File: src/rtl/uart_tx_fifo.sv
// uart_tx_fifo
//   Transmit buffer between the LSU store path and the UART register block.
//   Bytes pushed by software are queued in a circular buffer. A drain FSM
//   sends each byte as two UART register writes, first data and then
//   control/start. It then waits for the UART frame-done pulse before it
//   takes the next byte.
//
// Ports
//   clk          rising-edge system clock
//   rst          synchronous reset, active-high
//   push         single-cycle strobe: enqueue push_data
//   push_data    byte to enqueue
//   ovf_clr      clears the sticky overflow flag
//   tx_complete  one-cycle UART frame-done pulse
//   u_wr_en      UART register write strobe (one cycle per write)
//   u_addr       UART register address (holds while u_wr_en is low)
//   u_wdata      UART register write data (holds while u_wr_en is low)
//   full         count == DEPTH
//   empty        count == 0
//   count        exact FIFO occupancy
//   overflow     sticky: a push was attempted while full
//   fifo_low     count <= THRESH (level interrupt source)
//   busy         drain FSM is not idle
module uart_tx_fifo #(
   parameter int          DEPTH      = 8,
   parameter logic [31:0] UDATA_ADDR = 32'h0000_0000,
   parameter logic [31:0] UCTR_ADDR  = 32'h0000_0008,
   parameter logic [31:0] CTR_START  = 32'h0000_0001,
   parameter int          THRESH     = 2
) (
   input  logic                     clk,
   input  logic                     rst,
   input  logic                     push,
   input  logic [7:0]               push_data,
   input  logic                     ovf_clr,
   input  logic                     tx_complete,
   output logic                     u_wr_en,
   output logic [31:0]              u_addr,
   output logic [31:0]              u_wdata,
   output logic                     full,
   output logic                     empty,
   output logic [$clog2(DEPTH):0]   count,
   output logic                     overflow,
   output logic                     fifo_low,
   output logic                     busy
);

   localparam int            AW       = $clog2(DEPTH);
   localparam logic [AW:0]   FULL_LVL = (AW+1)'(DEPTH);
   localparam logic [AW:0]   LOW_LVL  = (AW+1)'(THRESH);

   typedef enum logic [1:0] {IDLE, WR_DATA, WR_CTRL, WAIT_DONE} state_t;

   state_t         state;
   state_t         state_next;
   logic [7:0]     mem [DEPTH];
   logic [AW-1:0]  rd_ptr;
   logic [AW-1:0]  wr_ptr;
   logic           pop;
   logic           accept;
   logic           drop;
   logic           wr_en_d;
   logic [31:0]    addr_d;
   logic [31:0]    wdata_d;

   // The head leaves the FIFO in the same cycle its data write is on the bus.
   // A push while full still fits when that pop frees a slot at the same edge.
   assign pop    = (state == WR_DATA);
   assign accept = push && (!full || pop);
   assign drop   = push && full && !pop;

   assign full     = (count == FULL_LVL);
   assign empty    = (count == '0);
   assign fifo_low = (count <= LOW_LVL);
   assign busy     = (state != IDLE);

   // FIFO control: pointers, exact occupancy, sticky overflow
   always_ff @(posedge clk) begin
      if (rst) begin
         rd_ptr   <= '0;
         wr_ptr   <= '0;
         count    <= '0;
         overflow <= 1'b0;
      end else begin
         if (accept) wr_ptr <= wr_ptr + 1'b1;
         if (pop)    rd_ptr <= rd_ptr + 1'b1;
         case ({accept, pop})
            2'b10:   count <= count + 1'b1;
            2'b01:   count <= count - 1'b1;
            default: count <= count;
         endcase
         // A new overflow takes priority over a clear in the same cycle
         if (drop)         overflow <= 1'b1;
         else if (ovf_clr) overflow <= 1'b0;
      end
   end

   // Storage is plain data and needs no reset; count alone decides validity
   always_ff @(posedge clk) begin
      if (accept) mem[wr_ptr] <= push_data;
   end

   // Drain FSM: state register
   always_ff @(posedge clk) begin
      if (rst) state <= IDLE;
      else     state <= state_next;
   end

   // Drain FSM: next state
   always_comb begin
      state_next = state;
      case (state)
         IDLE:      if (!empty) state_next = WR_DATA;
         WR_DATA:   state_next = WR_CTRL;
         WR_CTRL:   state_next = WAIT_DONE;
         WAIT_DONE: if (tx_complete) state_next = IDLE;
         default:   state_next = IDLE;
      endcase
   end

   // Drain FSM: outputs are decoded from the next state and then registered.
   // As a result, the bus write appears in the same cycle as the state that
   // issues it.
   always_comb begin
      wr_en_d = 1'b0;
      addr_d  = u_addr;
      wdata_d = u_wdata;
      case (state_next)
         WR_DATA: begin
            wr_en_d = 1'b1;
            addr_d  = UDATA_ADDR;
            wdata_d = {24'b0, mem[rd_ptr]};
         end
         WR_CTRL: begin
            wr_en_d = 1'b1;
            addr_d  = UCTR_ADDR;
            wdata_d = CTR_START;
         end
         default: ;
      endcase
   end

   always_ff @(posedge clk) begin
      if (rst) begin
         u_wr_en <= 1'b0;
         u_addr  <= '0;
         u_wdata <= '0;
      end else begin
         u_wr_en <= wr_en_d;
         u_addr  <= addr_d;
         u_wdata <= wdata_d;
      end
   end

endmodule

File: config.mk
export PLATFORM = ihp-sg13g2
export DESIGN_NAME = uart_tx_fifo
export DESIGN_NICKNAME = d
export VERILOG_FILES = /design/src/rtl/uart_tx_fifo.sv
export SDC_FILE = /design/constraint.sdc
export NUM_CORES = 1
export LEC_CHECK = 0
export ABC_AREA = 1
export BUFFER_PORTS_ARGS = -buffer_cell sg13g2_buf_2
export CAP_MARGIN = 5
export CORE_ASPECT_RATIO = 1.4
export CORE_MARGIN = 17
export CORE_UTILIZATION = 45
export CTS_CLUSTER_SIZE = 8
export DETAILED_ROUTE_END_ITERATION = 8
export GPL_TIMING_DRIVEN = 0
export PLACE_DENSITY = 0.71
export SLEW_MARGIN = 0
export SYNTH_ARGS = -nofsm -noshare
export SYNTH_HDL_FRONTEND = slang
export SYNTH_SLANG_ARGS = --single-unit
File: constraint.sdc
create_clock -name clk -period 1.85 [get_ports clk]
set_input_delay 0.2775 -clock clk [delete_from_list [all_inputs] [get_ports clk]]
set_output_delay 0.2775 -clock clk [all_outputs]
set_load 0.005 [all_outputs]
Word level (Yosys, flattened, before mapping):

Memory sizes are Yosys's and may differ from the RTL's. A register that Yosys moved wholly into a read port is not among the register bits.
Cells that the tools add are included.

* register bits after elaboration: 78
* memory bits (writable): 64
* input port bits: 13
* logic and storage cells: 48
* memories kept: 1

* add/subtract/negate cells: 4
* $lt $le $gt $ge: 1
* equal/unequal tests: 8
* mux-type cells: 13
* reduce and logical (&&, ||, !) cells: 13

Memory list
* mem: depth 8, bits a word 8, read ports 1, clocked after memory_dff 1, wr ports 1, RTL line 56 `logic [7:0] mem [DEPTH];`

Operators by type and width (count)
* 32-bit one-hot mux with 2 select lines: 2
* 2-bit == test (second input constant): 4
* 2-bit one-hot mux with 4 select lines: 1
* 4-bit one-hot mux with 2 select lines: 1
* 2-bit nonzero test: 4
* 3-bit by 1-bit adder with 3-bit output (second input constant): 2
* 2-bit by 1-bit == test with 1-bit output (second input constant): 3
* 3-bit 2-to-1 mux: 2
* 1-bit 2-to-1 mux: 5
* 4-bit by 1-bit adder with 4-bit output (second input constant): 1
* 4-bit == test (second input constant): 1
* 4-bit by 2-bit <= comparator with 1-bit output (second input constant): 1
* 4-bit zero test: 1
* 2-bit 2-to-1 mux: 2
* 4-bit by 1-bit subtractor with 4-bit output (second input constant): 1
* 1-bit logical AND: 3
* 1-bit zero test: 2
* 2-bit zero test: 1
* 2-bit OR reduction: 1
* 1-bit logical OR: 1

Logic depth before layout (Yosys ltp):

Gate-level depths: netlist (run 1).

* depth in word-level cells: 6
* depth in mapped cells: 10
* gate-level depth less buffers: 9

Least setup slack after synthesis (run 1):

OpenSTA, ideal clock, no wires.

* path type: register -> register
* start: reg state[0]
* end: mem mem[1][0]
* setup time: 0.117 ns
* arrival: 0.880 ns
* required time: 1.733 ns
* slack: 0.853 ns
* cell stages (with the launch flop): 9
* buffers on the path: 0
* cells stage by stage: dfrbpq_1 > inv_4 > nor2_2 > o21ai_1 > nor2_2 > nand2_2 > inv_8 > nand2_2 > nand2_2

* word-level cells in the longest chain between the ends: 5

RTL lines
* from (decl): RTL line 54 `state_t state;`
* from (signal assigned): RTL line 106 `else state <= state_next;`
* 2-bit by 1-bit == test with 1-bit output: RTL line 68 `assign pop = (state == WR_DATA);`
* 1-bit logical OR: RTL line 69 `assign accept = push && (!full || pop);`
* 1-bit logical AND: RTL line 69
* 1-bit 2-to-1 mux: RTL line 100 `if (accept) mem[wr_ptr] <= push_data;`
* 1-bit 2-to-1 mux (not written as such): RTL line 100
* to (decl): RTL line 56

Every way passes these cells.

Worst setup path in the final report (run 1):

* start: reg state[0]
* end: mem mem[3][7]

The elaborated chain is that of the path after synthesis.

==> results of run 1 <==
## metrics by stage
stage,setup WS [ns],utilization,hold WS [ns]
detailed placement,0.359,0.547,0.280
global route,0.210,0.589,0.169
floorplan,0.853,-,0.265
CTS,0.347,0.589,0.164
global placement,0.598,0.538,0.276
finish,0.353,0.589,0.186
## cells in the final DEF (no fill, tap or decap), types with 11 or more instances in the layout
cell type	netlist	routed
inv_1	65	71
nor2b_1	11	11
nor2_1	27	27
tiehi	1	90
a21oi_1	26	26
nand2_1	145	145
nand2b_1	15	15
o21ai_1	48	48
dfrbpq_1	90	90
buf_1	63	85
buf_2	8	39
nand3_1	47	47
buf_16	0	16
nand2_2	37	37
tielo	1	55
## routing by layer
layer   part of all wire  GRT usage
Metal3              0.40      0.117
Metal2              0.57      0.217
Metal4             0.026    0.00153
Metal5           0.00075          0
## cells by family (layout without fill, tap and decap cells)
| group | count (synthesis) | in the layout | synth area share |
|---|---|---|---|
| buffers and inverters | 149 | 225 | 0.124 |
| and+or+nand+nor | 296 | 296 | 0.283 |
| AOI/OAI and AO/OA | 76 | 76 | 0.0804 |
| xor gates and xnor gates | 2 | 2 | 0.00334 |
| DFF | 90 | 90 | 0.508 |
| other | 2 | 145 | 0.00167 |
## layout make-up
cell class | instances | area, sq um | area share
clock inverters | 6 | 32.7 | 0.00298
multi-input cells | 374 | 3180 | 0.291
tie cells | 145 | 1050 | 0.0962
plain buffers | 78 | 650 | 0.0593
inverters | 71 | 426 | 0.0390
flip-flops and latches | 90 | 4410 | 0.403
clock buffers | 17 | 749 | 0.0685
repair buffers | 53 | 441 | 0.0403
## final timing paths
kind	to	slack [ns]	cells past startpoint
min reg2reg	mem[2][1]$_DFFE_PP_	0.29	2
max reg2reg	mem[3][7]$_DFFE_PP_	0.35	8
min	overflow$_SDFFE_PP0P_	0.19	3
max	mem[3][7]$_DFFE_PP_	0.35	8
## worst max-delay path, stage by stage (launching register included)
cell and delay (ns):
dfrbpq_1 0.22, inv_4 0.04, nor2_2 0.14, o21ai_1 0.16, nor3_2 0.33, buf_8 0.17, buf_1 0.17, nand2_1 0.08
o21ai_1 0.05
## sequential cells by signal (all words and copies together) (netlist names), named ones only
register and flops:
u_wdata 8, count 4, rd_ptr 3, mem 64
wr_ptr 3, overflow 1, u_addr 1, u_wr_en 1
state 2
## report_power, final
group | total (mW) | internal (mW) | switching (mW)
Sequential | 3.61 | 3.42 | 0.192
Combinational | 1.44 | 0.596 | 0.844
Clock | 1.91 | 1.30 | 0.602
==> impl_metrics.yaml, run 1 <==
run_status:
  outcome: "finished with violations"
  failed_checks: "max-fanout violations"
logic_synthesis:
  synth_common_cells: "nand2_1 (145), dfrbpq_1 (90), inv_1 (65)"
  synth_cell_types: 26
  synth_top_area_frac: 0.508
  yosys_warnings: 1
  synth-seq-cells: 90
  yosysTopAreaCell: "dfrbpq_1"
  netlist_instances: 615
  synth_area_sq_um: 8680
  synth-seq-area-share: 0.508
  syn_avg_cell_area_sq_um: 14.1
  synth_most_common_cell: "nand2_1"
  synthTopCellsByArea: "dfrbpq_1 (51%), nand2_1 (12%), buf_1 (5.3%)"
  synthFlopType: "dfrbpq_1"
timing:
  fin_tns_setup_ns: 0
  clock_skew_ns: 0.00361
  min_period_ns: 1.50
  clock.fmax_ghz: 0.668
  setup_violations: 0
  rsz0062_at_grt: "false"
  worst_pin_slew_ns: 0.366
  finalHoldViolCount: 0
  slew_viol_final: 0
  drv_fanout: 1
  layout_worst_path_cycle_share: 0.809
  relSlewSlack: 0.854
clocking:
  cts_buffers: 17
  cts_sinks: 90
  cts_root_buf: "buf_8"
  clockBufferDepth: 2
  cts.clk_slew.worst_paths_ns: 0.03
  h-tree-depth: 4
  insertion_delay_ns: 0.30
  cts_tree: "done"
  holdBufCountCts: 0
  cts_setup_buffers: 0
  cts_resized: 0
die:
  io-pin-count: 87
  rows: 42
  initial_core_util: 0.467
  core_sq_um: 18600
  fp.dieH_um: 198
  die_area_sq_um: 30000
  die_w_um: 151
  nWellTaps: 0
worst_setup_path:
  path_class: "flop to flop"
  arrival_ns: 1.66
  r2r-start: "state[0]$_SDFF_PP0_"
  crit_path_max_fanout: 8
  crit_start: "state[0]$_SDFF_PP0_"
  critPathLaunchType: "flop"
  cp.required_ns: 2.01
  end_kind: "flop"
placed_design:
  port_buffers: 31
  gp_congestion: 0.650
  place_area_sq_um: 10200
  dp_hpwl_mm: 14.1
  placed_cells: 811
drt:
  vias: 4029
  wl_per_cell_um: 20.9
  drt_wl_total_mm: 17.4
  first_iter_violations: 276
  drt-pass1-iter-count: 4
  route.detailed.drc: 0
  metal2Wirelength_mm: 9.89
  metal4_length_um: 457
  avgViaCountPerCell: 4.83
  metal3WireLength_mm: 7.04
  drtAntennaViolNets: 0
cells_and_area:
  fin_area_sq_um: 10900
  area_growth_pct: 26.0
  fill_cells: 1046
  nets: 843
  instances_no_fill: 834
  diodes: 0
  drive_above_1_share: 0.135
global_routing:
  overflow: 0
  antenna_found_initial: 0
  grt_use_total: 0.0805
  grt_pass1_vias: 4068
  grt_first_pass_wirelength_mm: 27.1
  grt_max_degree: 17
power:
  p_leak_nw: 530
  p_per_area_nw_per_um2: 636
  ir_drop_mv: 12.5
  power_mw: 6.96
job:
  max_cap_violations: 0
hold_path:
  min-delay-start: "ovf_clr"
  worstHoldPathType: "input pin to flop"
(Power assumes the default switching activity.)
==> inputs of run 2 (changes only) <==
- clock period: 1.85 -> 1.5 ns (I/O delays scaled with it)
==> run 2 against run 1 <==
  * The run still ends with max-fanout violations unresolved
  * Worst setup slack got worse by 0.22 ns
  * Utilization rose by 0.20 points
  * Cell area increased by 0.35%
  * Non-clock buffer count rose by 2
  * Global-route usage hardly changed
  * Largest power group unchanged
  * Clock skew decreased by 0.00058 ns
  * Critical path depth unchanged
==> impl_metrics.yaml, run 2 (synthesized netlist as in run 1, its figures left out) <==
global_routing:
  grt_first_pass_wirelength_mm: 27.2
  grt_pass1_vias: 4069
  grt_use_total: 0.0806
  antenna_found_initial: 0
  grt_max_degree: 17
  overflow: 0
cells_and_area:
  mostFrequentLayoutCells: "nand2_1 (145), dfrbpq_1 (90), tiehi (90)"
  top_regs: "mem x64, u_wdata x8, count x4"
  final_common_cell: "nand2_1"
  largest-register: "mem"
  largest_reg_flops: 64
  fill_cells: 1045
  area_growth_pct: 26.5
  drive_above_1_share: 0.141
  diodes: 0
  nets: 845
worst_setup_path:
  regToRegSetupSlack_ns: 0.13
  slowest_stage: "buf_2"
  crit_path_max_fanout: 8
  critPathLaunchType: "flop"
  worst_path_largest_cell_delay_ns: 0.19
  path_cells: "buf_1, buf_1, buf_1, buf_2, nand3_1, nand3_1, nand3_1, a21oi_1"
  r2r-end: "u_wdata[6]$_SDFFE_PP0P_"
  end_kind: "flop"
  worstRegToRegCells: 8
  arrival_ns: 1.54
  cp.required_ns: 1.67
  path_class: "flop to flop"
die:
  nWellTaps: 0
  io-pin-count: 87
  initial_core_util: 0.467
  fp.dieH_um: 198
  die_w_um: 151
  core_sq_um: 18600
  die_area_sq_um: 30000
  rows: 42
timing:
  relSlewSlack: 0.899
  drv_fanout: 1
  min_period_ns: 1.37
  clock_skew_ns: 0.00303
  layout_worst_path_cycle_share: 0.913
  holdWs_ns: 0.136
  clock.fmax_ghz: 0.730
  finalHoldViolCount: 0
  setup_violations: 0
  rsz0062_at_grt: "false"
  worst_pin_slew_ns: 0.254
  slew_viol_final: 0
  fin_tns_setup_ns: 0
placed_design:
  gp_congestion: 0.650
  port_buffers: 31
  dp_hpwl_mm: 14.1
drt:
  drtAntennaViolNets: 0
  first_iter_violations: 287
  wl_per_cell_um: 20.8
  vias: 4040
  route.detailed.drc: 0
  metal3WireLength_mm: 7.11
  drt_wl_total_mm: 17.4
  metal2Wirelength_mm: 9.68
  avgViaCountPerCell: 4.83
  metal4_length_um: 619
  drt-pass1-iter-count: 4
hold_path:
  whs_endpoint: "mem[1][1]$_DFFE_PP_"
  worstHoldPathType: "input pin to flop"
  holdPathStages: 3
  min-delay-start: "push_data[1]"
power:
  p_per_area_nw_per_um2: 782
  ir_drop_mv: 15.6
  p_leak_nw: 529
clocking:
  cts_root_buf: "buf_8"
  cts_sinks: 90
  clockBufferDepth: 2
  insertion_delay_ns: 0.29
  cts_buffers: 17
  cts.clk_slew.worst_paths_ns: 0.03
  holdBufCountCts: 0
  cts_tree: "done"
  h-tree-depth: 4
job:
  max_cap_violations: 0
run_status:
  outcome: "finished with violations"
  failed_checks: "max-fanout violations"
-- run 2: cell types whose count changed in the layout (fill, tap and decap cells not counted), sizes merged --
cell  previous run  this run
buf            148       150
-- run 2: metrics by stage --
| step | util | std cells | cell area [sq um] | setup WS (ns) | power, mW |
|---|---|---|---|---|---|
| 3_5_place_dp | 0.547 | 811 | 10200 | 0.00866 | 6.24 |
| 4_1_cts | 0.590 | 836 | 11000 | 0.0408 | 8.62 |
| 6_report | 0.591 | 836 | 11000 | 0.130 | 8.59 |
| 3_3_place_gp | 0.538 | 789 | 10000 | 0.248 | 6.13 |
| 5_1_grt | 0.591 | 836 | 11000 | 0.000496 | 9.00 |
| 2_1_floorplan | - | 758 | 9720 | 0.503 | 5.62 |
-- run 2: what timing repair did --
item	CTS	global route
gates resized for setup	0	4
pin swaps	1	1
setup buffers	2	0
endpoints found under the setup margin	1	14
-- run 2: how the worst max path moves through the flow --
stage / startpoint / to / slack, ns
6_report: flop / u_wdata[6]$_SDFFE_PP0P_ / 0.13
5_1_grt: flop / u_wdata[6]$_SDFFE_PP0P_ / 0.0005
4_1_cts: flop / u_wdata[6]$_SDFFE_PP0P_ / 0.04
3_5_place_dp: state[0]$_SDFF_PP0_ / mem[3][7]$_DFFE_PP_ / 0.009
3_3_place_gp: state[0]$_SDFF_PP0_ / mem[3][6]$_DFFE_PP_ / 0.25
2_1_floorplan: state[0]$_SDFF_PP0_ / mem[1][0]$_DFFE_PP_ / 0.50
-- run 2: power by group --
part	switching [mW]	internal, mW
combinational	1.04	0.739
sequential	0.233	4.22
clock	0.742	1.61
-- run 2: routing by layer --
metal | track usage | part of all wire
Metal4 | 0.00169 | 0.036
Metal2 | 0.216 | 0.56
Metal3 | 0.118 | 0.41
Metal5 | 0 | 0
-- run 2: critical path, delay by kind of cell (launching register included) --
kind                   cells  cell delay, ns
AND/OR/NAND/NOR            3            0.36
flip-flops                 1            0.18
buffers and inverters      4            0.61
AO/OA/AOI/OAI              1            0.09
-- run 2: final cells by class --
cell class,instances,area (sq um),area share
Tie cell,145,1050,0.0958
Inverter,71,428,0.0390
Sequential cell,90,4410,0.401
Timing Repair Buffer,55,477,0.0434
Clock buffer,17,749,0.0682
Buffer,78,650,0.0591
Multi-Input combinational cell,374,3180,0.290
Clock inverter,6,32.7,0.00297
==> inputs of run 3 (changes only) <==
- REMOVE_ABC_BUFFERS: not set -> 1
==> run 3 against run 2 <==
  * The run still ends with max-fanout violations unresolved
  * Count of clock-buffer cells in the layout unchanged
  * Utilization down 3.1 points
  * Power down 1.1%
  * Sequential power about the same
  * Non-clock buffer count down 69
  * Register-to-register slack worse by 0.03 ns
  * Clock skew up 0.013 ns
  * Sequential share of layout area up 2.3 points
  * Critical path depth up 2
  * Critical path type unchanged
  * Largest power group unchanged
  * Highest routed layer unchanged
==> impl_metrics.yaml, run 3 (synthesized netlist as in run 1, its figures left out) <==
drt:
  wl_per_cell_um: 21.4
  route.detailed.drc: 0
  first_iter_violations: 203
  avgViaCountPerCell: 5.06
  vias: 3881
  drtAntennaViolNets: 0
  drt-pass1-iter-count: 4
  drt_wl_total_mm: 16.4
timing:
  slew_viol_final: 0
  min_period_ns: 1.40
  clock.fmax_ghz: 0.713
  fin_tns_setup_ns: 0
  drv_fanout: 1
  clock_skew_ns: 0.0165
  rsz0062_at_grt: "false"
  layout_worst_path_cycle_share: 0.936
  setup_ws_ns: 0.0967
  worst_pin_slew_ns: 0.244
  relSlewSlack: 0.903
  finalHoldViolCount: 0
  setup_violations: 0
placed_design:
  pre_cts_ws_ns: -0.205
  gp_congestion: 0.589
  dp_hpwl_mm: 12.9
  port_buffers: 31
worst_setup_path:
  arrival_ns: 1.58
  cp.required_ns: 1.67
  crit_path_max_fanout: 8
  end_kind: "flop"
  critPathLaunchType: "flop"
  regToRegSetupSlack_ns: 0.1
  slowest_stage: "dfrbpq_1"
  path_cells: "buf_1, buf_4, inv_2, buf_4, buf_1, nand2_1, nand3_1, nand3_1, nand3_1, a21oi_1"
  critical_path.most_common_cell: "nand3_1"
  path_class: "flop to flop"
  worst_path_largest_cell_delay_ns: 0.17
die:
  die_w_um: 151
  core_sq_um: 18600
  rows: 42
  nWellTaps: 0
  io-pin-count: 87
  fp.dieH_um: 198
  die_area_sq_um: 30000
  initial_core_util: 0.467
clocking:
  clockBufferDepth: 2
  cts_root_buf: "buf_8"
  cts_setup_buffers: 0
  cts_resized: 4
  cts_sinks: 90
  cts_tree: "done"
  h-tree-depth: 4
  insertion_delay_ns: 0.31
  holdBufCountCts: 0
  cts.clk_slew.worst_paths_ns: 0.03
  cts_buffers: 17
global_routing:
  grt_pass1_vias: 3907
  grt_use_total: 0.0765
  grt_max_degree: 17
  antenna_found_initial: 0
  overflow: 0
  grt_first_pass_wirelength_mm: 25.7
cells_and_area:
  seqCellArea_sq_um: 4410
  area_growth_pct: 19.7
  largest_reg_flops: 64
  diodes: 0
  top_regs: "mem x64, u_wdata x8, count x4"
  fill_cells: 1052
  multi_input_area_sq_um: 3180
  largest-register: "mem"
  utilization: 0.559
  mostFrequentLayoutCells: "nand2_1 (145), dfrbpq_1 (90), tiehi (90)"
  drive_above_1_share: 0.137
  nets: 776
  final_common_cell: "nand2_1"
power:
  ir_drop_mv: 22.0
  p_per_area_nw_per_um2: 817
  power_mw: 8.49
  p_leak_nw: 561
hold_path:
  min-delay-start: "push_data[2]"
  worstHoldPathType: "input pin to flop"
run_status:
  outcome: "finished with violations"
  failed_checks: "max-fanout violations"
job:
  max_cap_violations: 0
-- run 3: final cells by class --
| class | count | area share |
|---|---|---|
| Clock buffer | 17 | 0.0721 |
| Clock inverter | 6 | 0.00314 |
| Inverter | 71 | 0.0412 |
| Multi-Input combinational cell | 374 | 0.306 |
| Sequential cell | 90 | 0.424 |
| Tie cell | 145 | 0.101 |
| Timing Repair Buffer | 64 | 0.0522 |
-- run 3: power breakdown --
group	total [mW]	internal [mW]	switching, mW
Clock	2.35	1.61	0.739
Combinational	1.69	0.679	1.01
Sequential	4.45	4.22	0.232
-- run 3: metal layers --
layer	vias up	GRT usage	routed length [um]
Metal5	-	0	0
Metal4	0	0.00215	843
Metal3	97	0.111	6780
Metal2	1706	0.206	8780
Metal1	2078	-	-
-- run 3: final timing paths --
path	to	cells past startpoint
hold / removal	mem[5][2]$_DFFE_PP_	3
hold reg to reg	mem[2][3]$_DFFE_PP_	2
setup reg to reg	u_wdata[2]$_SDFFE_PP0P_	10
setup / recovery	u_wdata[2]$_SDFFE_PP0P_	10
-- run 3: worst max-delay path, delay by kind of cell, from the launching register on --
kind                   cells  cell delay (ns)
AOI/OAI and AO/OA          1             0.10
buffers and inverters      5             0.61
DFF                        1             0.17
and+or+nand+nor            4             0.39
-- run 3: stage by stage --
step	cell area, sq um	std cells	hold WS (ns)
after detailed placement	9590	744	0.280
after CTS	10400	767	0.116
after floorplan	9070	680	0.266
after global routing	10400	767	0.0765
final	10400	767	0.128
after global placement	9350	711	0.275
